**src/rtl/quad_input_filter_if.sv**
```systemverilog
// Signal bundle between a quadrature input filter and its user: the raw
// encoder pins and controls going in, the filtered levels and event pulses coming out.
interface quad_input_filter_if;
  logic       A;
  logic       B;
  logic       enable;
  logic       err_clear;
  logic       A_out;
  logic       B_out;
  logic       ready;
  logic       step;
  logic       illegal;
  logic [7:0] err_count;

  modport master (
    output A, B, enable, err_clear,
    input  A_out, B_out, ready, step, illegal, err_count
  );

  modport slave (
    input  A, B, enable, err_clear,
    output A_out, B_out, ready, step, illegal, err_count
  );
endinterface

```
**src/rtl/quad_input_filter.sv**
```systemverilog
// Synchronizes and debounces quadrature channels A/B, flags single-channel
// steps and simultaneous (illegal) transitions, and counts the illegal events.
module quad_input_filter #(
  parameter int SYNC_STAGES = 2,
  parameter int FILT_CYCLES = 8
) (
  input logic            clk,
  input logic            reset,
  quad_input_filter_if.slave bus
);

  typedef enum logic {INIT, RUN} state_t;

  state_t                 state;
  state_t                 state_next;
  logic                   load;
  logic [1:0]             init_cnt;
  logic [SYNC_STAGES-1:0] sync [2];
  logic [7:0]             cnt  [2];
  logic [1:0]             raw;
  logic [1:0]             s;
  logic [1:0]             s_next;
  logic [1:0]             out;
  logic [1:0]             prev;
  logic [1:0]             chg;
  logic                   run_en;
  logic                   step_d;
  logic                   illegal_d;
  logic                   ready;
  logic                   step;
  logic                   illegal;
  logic [7:0]             err_count;

  assign raw = {bus.B, bus.A};

  always_comb begin
    for (int unsigned ch = 0; ch < 2; ch++) begin
      s[ch]      = sync[ch][SYNC_STAGES-1];
      s_next[ch] = sync[ch][SYNC_STAGES-2];
    end
  end

  always_comb begin
    state_next = state;
    load       = 1'b0;
    case (state)
      INIT: begin
        if (init_cnt == 2'(SYNC_STAGES - 1)) begin
          load       = 1'b1;
          state_next = RUN;
        end
      end
      RUN: state_next = RUN;
      default: state_next = INIT;
    endcase
  end

  // Edge events come from comparing the output with its one-cycle-delayed copy,
  // so step/illegal land the cycle after the output moves.
  assign chg       = out ^ prev;
  assign run_en    = (state == RUN) && bus.enable;
  assign step_d    = run_en && (chg[0] ^ chg[1]);
  assign illegal_d = run_en && (&chg);

  always_ff @(posedge clk) begin
    if (reset) begin
      state     <= INIT;
      init_cnt  <= '0;
      out       <= '0;
      prev      <= '0;
      ready     <= 1'b0;
      step      <= 1'b0;
      illegal   <= 1'b0;
      err_count <= '0;
      for (int unsigned ch = 0; ch < 2; ch++) begin
        sync[ch] <= '0;
        cnt[ch]  <= '0;
      end
    end else begin
      state    <= state_next;
      init_cnt <= (state == INIT) ? init_cnt + 2'd1 : '0;
      prev     <= out;
      step     <= step_d;
      illegal  <= illegal_d;
      for (int unsigned ch = 0; ch < 2; ch++) begin
        sync[ch] <= {sync[ch][SYNC_STAGES-2:0], raw[ch]};
      end

      // The load takes the level shifting into the last sync stage this edge,
      // so outputs and s agree on the first RUN cycle.
      if (load) begin
        out   <= s_next;
        prev  <= s_next;
        ready <= 1'b1;
        for (int unsigned ch = 0; ch < 2; ch++) cnt[ch] <= '0;
      end else if (run_en) begin
        for (int unsigned ch = 0; ch < 2; ch++) begin
          if (s[ch] == out[ch]) begin
            cnt[ch] <= '0;
          end else if (cnt[ch] == 8'(FILT_CYCLES - 1)) begin
            out[ch] <= s[ch];
            cnt[ch] <= '0;
          end else begin
            cnt[ch] <= cnt[ch] + 8'd1;
          end
        end
      end else begin
        for (int unsigned ch = 0; ch < 2; ch++) cnt[ch] <= '0;
      end

      if (bus.err_clear) begin
        err_count <= illegal_d ? 8'd1 : '0;
      end else if (illegal_d && (err_count != '1)) begin
        err_count <= err_count + 8'd1;
      end
    end
  end

  assign bus.A_out     = out[0];
  assign bus.B_out     = out[1];
  assign bus.ready     = ready;
  assign bus.step      = step;
  assign bus.illegal   = illegal;
  assign bus.err_count = err_count;

endmodule

```
**src/flat_wrapper.sv**
```systemverilog
// flat-port wrapper written by rule: the top's interface ports become plain ports
module quad_input_filter_flat 
#(
  parameter int SYNC_STAGES = 2,
  parameter int FILT_CYCLES = 8
)
  (clk, reset, bus_A, bus_B, bus_enable, bus_err_clear, bus_A_out, bus_B_out, bus_ready, bus_step, bus_illegal, bus_err_count);
  quad_input_filter_if bus_i ();
  input logic clk;
  input logic reset;
  input wire logic [$bits(bus_i.A)-1:0] bus_A;
  input wire logic [$bits(bus_i.B)-1:0] bus_B;
  input wire logic [$bits(bus_i.enable)-1:0] bus_enable;
  input wire logic [$bits(bus_i.err_clear)-1:0] bus_err_clear;
  output wire logic [$bits(bus_i.A_out)-1:0] bus_A_out;
  output wire logic [$bits(bus_i.B_out)-1:0] bus_B_out;
  output wire logic [$bits(bus_i.ready)-1:0] bus_ready;
  output wire logic [$bits(bus_i.step)-1:0] bus_step;
  output wire logic [$bits(bus_i.illegal)-1:0] bus_illegal;
  output wire logic [$bits(bus_i.err_count)-1:0] bus_err_count;
  assign bus_i.A = bus_A;
  assign bus_i.B = bus_B;
  assign bus_i.enable = bus_enable;
  assign bus_i.err_clear = bus_err_clear;
  assign bus_A_out = bus_i.A_out;
  assign bus_B_out = bus_i.B_out;
  assign bus_ready = bus_i.ready;
  assign bus_step = bus_i.step;
  assign bus_illegal = bus_i.illegal;
  assign bus_err_count = bus_i.err_count;
  quad_input_filter #(.SYNC_STAGES(SYNC_STAGES), .FILT_CYCLES(FILT_CYCLES)) u_core (.clk(clk), .reset(reset), .bus(bus_i));
endmodule
```
**config.mk**
```make
export PLATFORM = asap7
export DESIGN_NAME = quad_input_filter_flat
export DESIGN_NICKNAME = d
export VERILOG_FILES = /design/src/rtl/quad_input_filter_if.sv /design/src/rtl/quad_input_filter.sv /design/src/flat_wrapper.sv
export SDC_FILE = /design/constraint.sdc
export NUM_CORES = 1
export LEC_CHECK = 0
export BUFFER_PORTS_ARGS = -buffer_cell BUFx2_ASAP7_75t_R
export CORE_MARGIN = 1
export CORE_UTILIZATION = 58
export CORNER = BC
export DETAILED_ROUTE_END_ITERATION = 7
export PLACE_DENSITY_LB_ADDON = 0.2
export SETUP_SLACK_MARGIN = 30.0
export SYNTH_ARGS = -nofsm -noshare
export SYNTH_HDL_FRONTEND = slang
export SYNTH_SLANG_ARGS = --single-unit
export TNS_END_PERCENT = 5
```
**constraint.sdc**
```tcl
# times in ps, capacitances in fF
create_clock -name clk -period 221 [get_ports clk]
set_input_delay 44.2 -clock clk [delete_from_list [all_inputs] [get_ports clk]]
set_output_delay 44.2 -clock clk [all_outputs]
set_load 5 [all_outputs]
```
==> results of run 1 <==
==> stage by stage <==
stage / instance area (um^2) / setup slack (ps) / power, mW / instances
CTS: 28.9 / 33.7 / 0.544 / 254
global route: 28.9 / 32.8 / 0.553 / 254
finish: 28.9 / 37.4 / 0.543 / 254
floorplan: 25.5 / 52.0 / 0.324 / 185
detailed placement: 27.7 / 38.8 / 0.331 / 246
global placement: 27.7 / 42.1 / 0.330 / 246
==> registers in the layout, summed over array words and instances, names as in the netlist, 2 cells and up <==
signal and flops:
u_core.cnt 16, u_core.bus.err_count 8, u_core.out 2, u_core.sync 4
u_core.prev 2, u_core.init_cnt 2
==> synth_stat cells (all sizes together) <==
cell type and n:
DFFHQN 38, INV 22, AND3 17, NOR2 14, OR3 10, AND2 9
OR4 8, NAND2 7, XOR2 7, BUF 6, OAI21 6, XNOR2 6
AND5 5, AO21 5, OA21 5, NOR3 4, OR2 4, AND4 3
AOI21 2, AO221 1, AO222 1, AO31 1, AOI211 1, OA211 1
OA31 1, OR5 1
==> layer usage <==
layer | GRT usage | share of wire | wire length [um] | vias to the layer above
M1 | - | - | - | 666
M2 | 0.138 | 0.41 | 160 | 824
M3 | 0.135 | 0.49 | 193 | 62
M4 | 0.0283 | 0.064 | 25 | 14
M5 | 0.0239 | 0.031 | 12 | 0
M6 | 0 | 0 | 0 | 0
M7 | 0 | 0 | 0 | -
==> report_power, final <==
part	total (mW)	switching, mW	internal [mW]
Sequential	0.274	0.00757	0.267
Combinational	0.0462	0.0236	0.0227
Clock	0.222	0.0902	0.132
==> repair_timing <==
item,4_1_cts,5_1_grt
hold buffers,0,0
resized for setup,0,1
endpoints found under the hold margin,0,0
endpoints found under the setup margin,0,1
==> critical path, cell delays in order (launching register included) <==
cell and delay [ps]:
DFFHQNx2 59, XNOR2x1 23, OR4x2 50, OR3x1 27, AOI211x1 11
==> kinds of logic after synthesis <==
| logic type | Yosys count | share of synthesized area |
|---|---|---|
| buffers and inverters | 28 | 0.0605 |
| flip-flops | 38 | 0.434 |
| XOR/XNOR | 13 | 0.0828 |
| AND/OR/NAND/NOR | 82 | 0.307 |
| AO/OA/AOI/OAI | 24 | 0.115 |
==> layout make-up <==
type                            instances  share of cell area
Sequential cell                        38               0.384
Tap cell                               48              0.0484
Clock buffer                            8              0.0398
Multi-Input combinational cell        119               0.446
Inverter                               22              0.0333
Timing Repair Buffer                   19              0.0484
==> how the worst min path moves through the flow <==
stage	startpoint	endpoint	slack, ps	depth (start not counted)
after global routing	bus_err_clear	u_core.bus.err_count[7]$_SDFFE_PP0P_	11	2
final	bus_err_clear	u_core.bus.err_count[7]$_SDFFE_PP0P_	12	2
after detailed placement	u_core.sync[0][2]$_SDFF_PP0_	u_core.sync[0][3]$_SDFF_PP0_	37	1
after global placement	u_core.sync[0][2]$_SDFF_PP0_	u_core.sync[0][3]$_SDFF_PP0_	36	1
after CTS	bus_err_clear	u_core.bus.err_count[7]$_SDFFE_PP0P_	11	2
after floorplan	u_core.sync[0][2]$_SDFF_PP0_	u_core.sync[0][3]$_SDFF_PP0_	35	1
==> out/qor.txt, run 1 <==
status: finished, final reports clean
setup violators final: 0
CORE AREA: 42.7 um^2
vias per cell: 6.17
Multi-input gate area: 12.9 um^2
DRT Wirelength: 392 um
commonest non-fill, non-tap cell in the layout: DFFHQNx1
DP Wirelength: 289 um
Clock Sinks: 38
IO Count: 19
via count: 1566
r2r endpoint: u_core.bus.err_count[7]$_SDFFE_PP0P_
GP Congestion: 0.522
reg2reg start: u_core.out[1]$_SDFFE_PP0P_
final hold violation count: 0
area grow syn2layout: 13.2%
CP Max Fanout: 12
DRC violations left: 0
crit end category: register
Root Driver: BUFx2
Tightest Hold Check Type: in2reg
final core occ: 0.677
CTS tree: done
Peak Freq: 5450 MHz
synthesized area: 25.5 um^2
max-cap violations: 0
required time of the critical path: 248 ps
Sum Neg Setup Slack: 0 ps
share of layout cells above drive strength 1: 0.311
n_diodes: 0
drt wl/cell: 1.54 um
Tightest Pin Transition: 56.8 ps
top cell type's share of synthesized area: 0.434
final slew viol count: 0
Storage cell area: 11.1 um^2
I/O Buffers: 18
largest net degree at the start of global routing: 13
Min Hold Slack: 12.4 ps
Die X-Extent: 8.63 um
Initial DRC Count: 13
Peak VDD IR: 6.80 mV
Worst-path clk slew: 27 ps
Leak: 17.1 nW
Critical Path End: u_core.bus.err_count[7]$_SDFFE_PP0P_
vias in the first global route: 1545
skew final: 3.83 ps
CP Launch Type: register
fin nets: 211
DRT antenna net count: 0
1st-pass router iterations: 4
DIE AREA: 74.5 um^2
critical path launch point: u_core.out[1]$_SDFFE_PP0P_
Pwr Density: 18800 nW/um^2
largest cells by area after synthesis: DFFHQNx1 43%, AND3x1 5.1%, NOR2x1 4.8%, XOR2x2 4.4%, INVx1 3.8%
Clk Latency, worst-skew pair: 40 ps
Yosys reg bits: 38
Syn Nets: 191
Reg2Reg Depth: 4
Synth Instances: 185
dominant cell type by area after synthesis: DFFHQNx1
first-pass GRT wire length: 648 um
Synth cell types: 30
Fillers: 226
row cnt: 24
critical path type: reg2reg
RSZ-0062 raised after global routing: no
R2R Setup Slk: 37 ps
CTS Buf Count: 5
Worst Path Arrival: 211 ps
post-layout min period: 184 ps
starting density of the core: 0.598
commonest cells after routing, fill and taps aside: 37 x DFFHQNx1, 23 x BUFx2, 22 x INVx1
gr ovfl total: 0
Mapped Avg Cell Area: 0.138 um^2
Die Y: 8.63 um
Longest Clk Path Bufs: 2
Ys Warns: 1
GRT Total Usage: 0.0670
Final period util: 0.831
H-Tree Depth: 2
Post-CTS Setup Inserts: 0
Seq/Total Area, Yosys: 0.434
Slew HR: 0.822
No activity file was read; power rests on OpenSTA's default activity.
==> inputs of run 2 (changes only) <==
Clock period 221 ps to 170 ps, I/O delays scaled along.
==> out/qor.txt, run 2 (synthesis results as in run 1) <==
status: finished, final reports clean
skew final: 4.20 ps
area grow syn2layout: 23.2%
drt wl/cell: 1.51 um
Worst-path clk slew: 26 ps
CTS tree: done
switching share of power: 0.243
IO Count: 19
Slew HR: 0.884
Storage cell area: 11.1 um^2
Net Switching: 0.155 mW
Initial DRC Count: 34
CP Max Fanout: 6
fin nets: 240
row cnt: 24
Reg2Reg Depth: 4
Peak Freq: 6130 MHz
n_diodes: 0
RSZ-0062 raised after global routing: yes
final core occ: 0.737
max-cap violations: 0
placed inst area: 29.8 um^2
share of layout cells above drive strength 1: 0.409
Clock power frac: 0.332
total power: 0.640 mW
Pwr Density: 20300 nW/um^2
Die X-Extent: 8.63 um
required time of the critical path: 199 ps
CTS Buf Count: 5
Longest Clk Path Bufs: 2
CORE AREA: 42.7 um^2
H-Tree Depth: 2
max FFs per register: 16
Power Internal: 0.484 mW
Clk Latency, worst-skew pair: 39 ps
Worst Path Arrival: 192 ps
Leak: 21.6 nW
Fillers: 238
Die Y: 8.63 um
commonest cells after routing, fill and taps aside: 36 x DFFHQNx1, 30 x BUFx3, 20 x INVx1
vias in the first global route: 1709
DRC violations left: 0
GP Congestion: 0.537
DRT Wirelength: 427 um
Hold Crit Depth: 2
setup violators final: 0
starting density of the core: 0.598
Root Driver: BUFx2
post-layout min period: 163 ps
critical path type: reg2reg
Placed Cells: 269
Sum Neg Setup Slack: 0 ps
Clock Sinks: 38
Tightest Hold Check Type: in2reg
Top Registers: u_core.cnt (16), u_core.bus.err_count (8), u_core.sync (4)
GRT Total Usage: 0.0754
largest net degree at the start of global routing: 12
sequential power share: 0.556
crit end category: register
gr ovfl total: 0
Biggest register: u_core.cnt
DP Wirelength: 323 um
CP Launch Type: register
combinational share of power: 0.112
Multi-input gate area: 13.0 um^2
final slew viol count: 0
first-pass GRT wire length: 738 um
fin area: 31.5 um^2
Peak VDD IR: 4.42 mV
DRT antenna net count: 0
Tightest Pin Transition: 37.1 ps
Finished Layout Cells: 283
DIE AREA: 74.5 um^2
I/O Buffers: 18
final hold violation count: 0
via count: 1786
1st-pass router iterations: 4
vias per cell: 6.31
commonest non-fill, non-tap cell in the layout: DFFHQNx1
Final period util: 0.959
-- run 2: path summary, 6_finish.rpt --
check / end / startpoint / slack [ps]
min reg2reg: u_core.sync[0][3]$_SDFF_PP0_ / u_core.sync[0][2]$_SDFF_PP0_ / 37
max reg2reg: u_core.bus.err_count[7]$_SDFFE_PP0P_ / u_core.out[0]$_SDFFE_PP0P_ / 7
max: u_core.bus.err_count[7]$_SDFFE_PP0P_ / u_core.out[0]$_SDFFE_PP0P_ / 7
min: u_core.sync[0][0]$_SDFF_PP0_ / bus_A / 4
-- run 2: metrics by stage --
step / worst slack (ps) / hold slack (ps)
2_1_floorplan: 3.13 / 29.3
3_3_place_gp: 2.92 / 35.9
3_5_place_dp: 0.211 / 36.7
4_1_cts: 6.97 / 0.896
5_1_grt: 2.11 / 2.66
6_report: 6.92 / 3.97
-- run 2: what timing repair did --
action	CTS	global route
setup endpoints to repair	37	39
hold endpoints to repair	0	1
gates cloned	1	0
setup buffers	2	2
pin swaps	8	0
hold buffers	0	1
gates resized for setup	13	3
-- run 2: area by class of cell --
class / count / area share
Inverter: 22 / 0.0315
Tap cell: 48 / 0.0445
Multi-Input combinational cell: 120 / 0.414
Sequential cell: 38 / 0.353
Timing Repair Buffer: 47 / 0.132
Clock buffer: 8 / 0.0250
-- run 2: power groups by stage --
| stage | clock (mW) | combinational [mW] | sequential, mW |
|---|---|---|---|
| 6_report | 0.212 | 0.0718 | 0.356 |
| 5_1_grt | 0.222 | 0.0745 | 0.356 |
| 4_1_cts | 0.214 | 0.0711 | 0.356 |
| 3_5_place_dp | 0 | 0.0662 | 0.369 |
| 3_3_place_gp | 0 | 0.0654 | 0.368 |
| 2_1_floorplan | 0 | 0.0540 | 0.367 |
-- run 2: layer usage --
metal	wire length (um)	up-vias	global-route usage	share of wire
M7	0	-	0	0
M4	27	17	0.0272	0.063
M6	0	0	0	0
M5	14	0	0.0239	0.033
M3	211	84	0.153	0.49
M1	-	729	-	-
M2	173	956	0.161	0.41
-- run 2: worst max-delay path, stage by stage (launching register included) --
cell,delay (ps)
DFFHQNx2,52
XNOR2x1,23
OR4x2,42
OR3x1,24
AOI211x1,11
==> inputs of run 3 (changes only) <==
Settings changed: PLACE_DENSITY from default to 0.89, PLACE_DENSITY_LB_ADDON 0.2 to default.
==> out/qor.txt, run 3 (synthesis results as in run 1) <==
Die X-Extent: 8.63 um
starting density of the core: 0.598
largest net degree at the start of global routing: 12
post-layout min period: 168 ps
Top Registers: u_core.cnt (16), u_core.bus.err_count (8), u_core.sync (4)
vias per cell: 6.24
GRT Total Usage: 0.0717
DIE AREA: 74.5 um^2
required time of the critical path: 208 ps
Pwr Density: 18400 nW/um^2
CTS Hold Buffers Added: 0
Worst Path Arrival: 207 ps
I/O Buffers: 18
fin nets: 242
row cnt: 24
commonest non-fill, non-tap cell in the layout: DFFHQNx1
first-pass GRT wire length: 687 um
switching share of power: 0.249
Peak VDD IR: 4.41 mV
placed inst area: 29.8 um^2
M3 WL: 215 um
Peak Freq: 5940 MHz
CTS Buf Count: 5
max-cap violations: 0
GP Congestion: 0.512
DRT Wirelength: 434 um
Tightest Pin Transition: 37.5 ps
final slew viol count: 0
n_diodes: 0
drt wl/cell: 1.52 um
combinational share of power: 0.127
CORE AREA: 42.7 um^2
CP Max Fanout: 4
1st-pass router iterations: 3
via count: 1778
IO Count: 19
status: finished, final reports clean
Slew HR: 0.883
DRC violations left: 0
CP Launch Type: register
DRT antenna net count: 0
vias in the first global route: 1638
commonest cells after routing, fill and taps aside: 36 x DFFHQNx1, 34 x BUFx3, 14 x NOR2x1, 14 x AND3x1, 14 x BUFx2
Tightest Hold Check Type: in2reg
critical path type: reg2reg
share of layout cells above drive strength 1: 0.464
H-Tree Depth: 2
WL M2: 175 um
total power: 0.598 mW
Final period util: 0.991
Root Driver: BUFx2
Clk Latency, worst-skew pair: 38 ps
final hold violation count: 0
Initial DRC Count: 11
M4 Wirelength: 36 um
Longest Clk Path Bufs: 2
max FFs per register: 16
Worst-path clk slew: 24 ps
RSZ-0062 raised after global routing: yes
area grow syn2layout: 27.1%
Clock power frac: 0.278
DP Wirelength: 299 um
CTS tree: done
Leak: 23.1 nW
Die Y: 8.63 um
setup violators final: 0
sequential power share: 0.595
Clock Sinks: 38
Power Internal: 0.449 mW
Biggest register: u_core.cnt
crit end category: register
fin area: 32.5 um^2
skew final: 2.90 ps
gr ovfl total: 0
Net Switching: 0.149 mW
final core occ: 0.760
-- run 3: changes by cell type in the layout (fill, tap and decap cells not counted), moves of 3 or more --
cell    delta
INVx1      -7
BUFx6f     +6
BUFx2      -5
BUFx3      +4
INVx2      +4
INVx3      +3
-- run 3: cell type report --
cell class	count	area [um^2]
Multi-Input combinational cell	119	13.4
Sequential cell	38	11.1
Fill cell	184	10.2
Timing Repair Buffer	50	4.87
Tap cell	48	1.40
Inverter	22	1.14
Clock buffer	8	0.583
-- run 3: timing repair --
action,in CTS,in global routing
pin swaps,2,38
endpoints found under the setup margin,37,39
setup buffers,5,3
gates resized for setup,6,43
-- run 3: through the flow --
stage,hold WS [ps],worst slack (ps),instances,setup TNS (ps)
2_1_floorplan,29.3,3.13,185,0
3_3_place_gp,36.2,2.96,269,0
3_5_place_dp,36.6,-0.249,269,-0.523
4_1_cts,2.76,3.48,282,0
5_1_grt,1.14,-0.970,285,-2.47
6_report,3.35,1.57,285,0
-- run 3: worst paths after layout --
| kind | start | endpoint | slack (ps) | depth (start not counted) |
|---|---|---|---|---|
| min reg2reg | u_core.sync[0][2]$_SDFF_PP0_ | u_core.sync[0][3]$_SDFF_PP0_ | 37 | 1 |
| min | bus_err_clear | u_core.bus.err_count[7]$_SDFFE_PP0P_ | 3 | 2 |
| max reg2reg | u_core.out[1]$_SDFFE_PP0P_ | u_core.bus.err_count[6]$_SDFFE_PP0P_ | 2 | 5 |
| max | u_core.out[1]$_SDFFE_PP0P_ | u_core.bus.err_count[6]$_SDFFE_PP0P_ | 2 | 5 |
-- run 3: layer usage --
layer	track usage	part of all wire
M4	0.0294	0.083
M3	0.144	0.50
M7	0	0
M6	0	0
M2	0.154	0.40
M5	0.0211	0.016
-- run 3: power groups by stage --
| stage | Clock (mW) | Sequential, mW | Combinational (mW) |
|---|---|---|---|
| 4_1_cts | 0.168 | 0.356 | 0.0692 |
| 6_report | 0.166 | 0.356 | 0.0758 |
| 5_1_grt | 0.177 | 0.357 | 0.0783 |
| 3_3_place_gp | 0 | 0.369 | 0.0646 |
| 3_5_place_dp | 0 | 0.369 | 0.0653 |
| 2_1_floorplan | 0 | 0.367 | 0.0540 |
-- run 3: critical path, stage by stage, from the launching register on --
cell      delay (ps)
DFFHQNx2          55
XNOR2x1           21
OR4x2             36
BUFx3             17
OR4x1             25
AND3x2            13
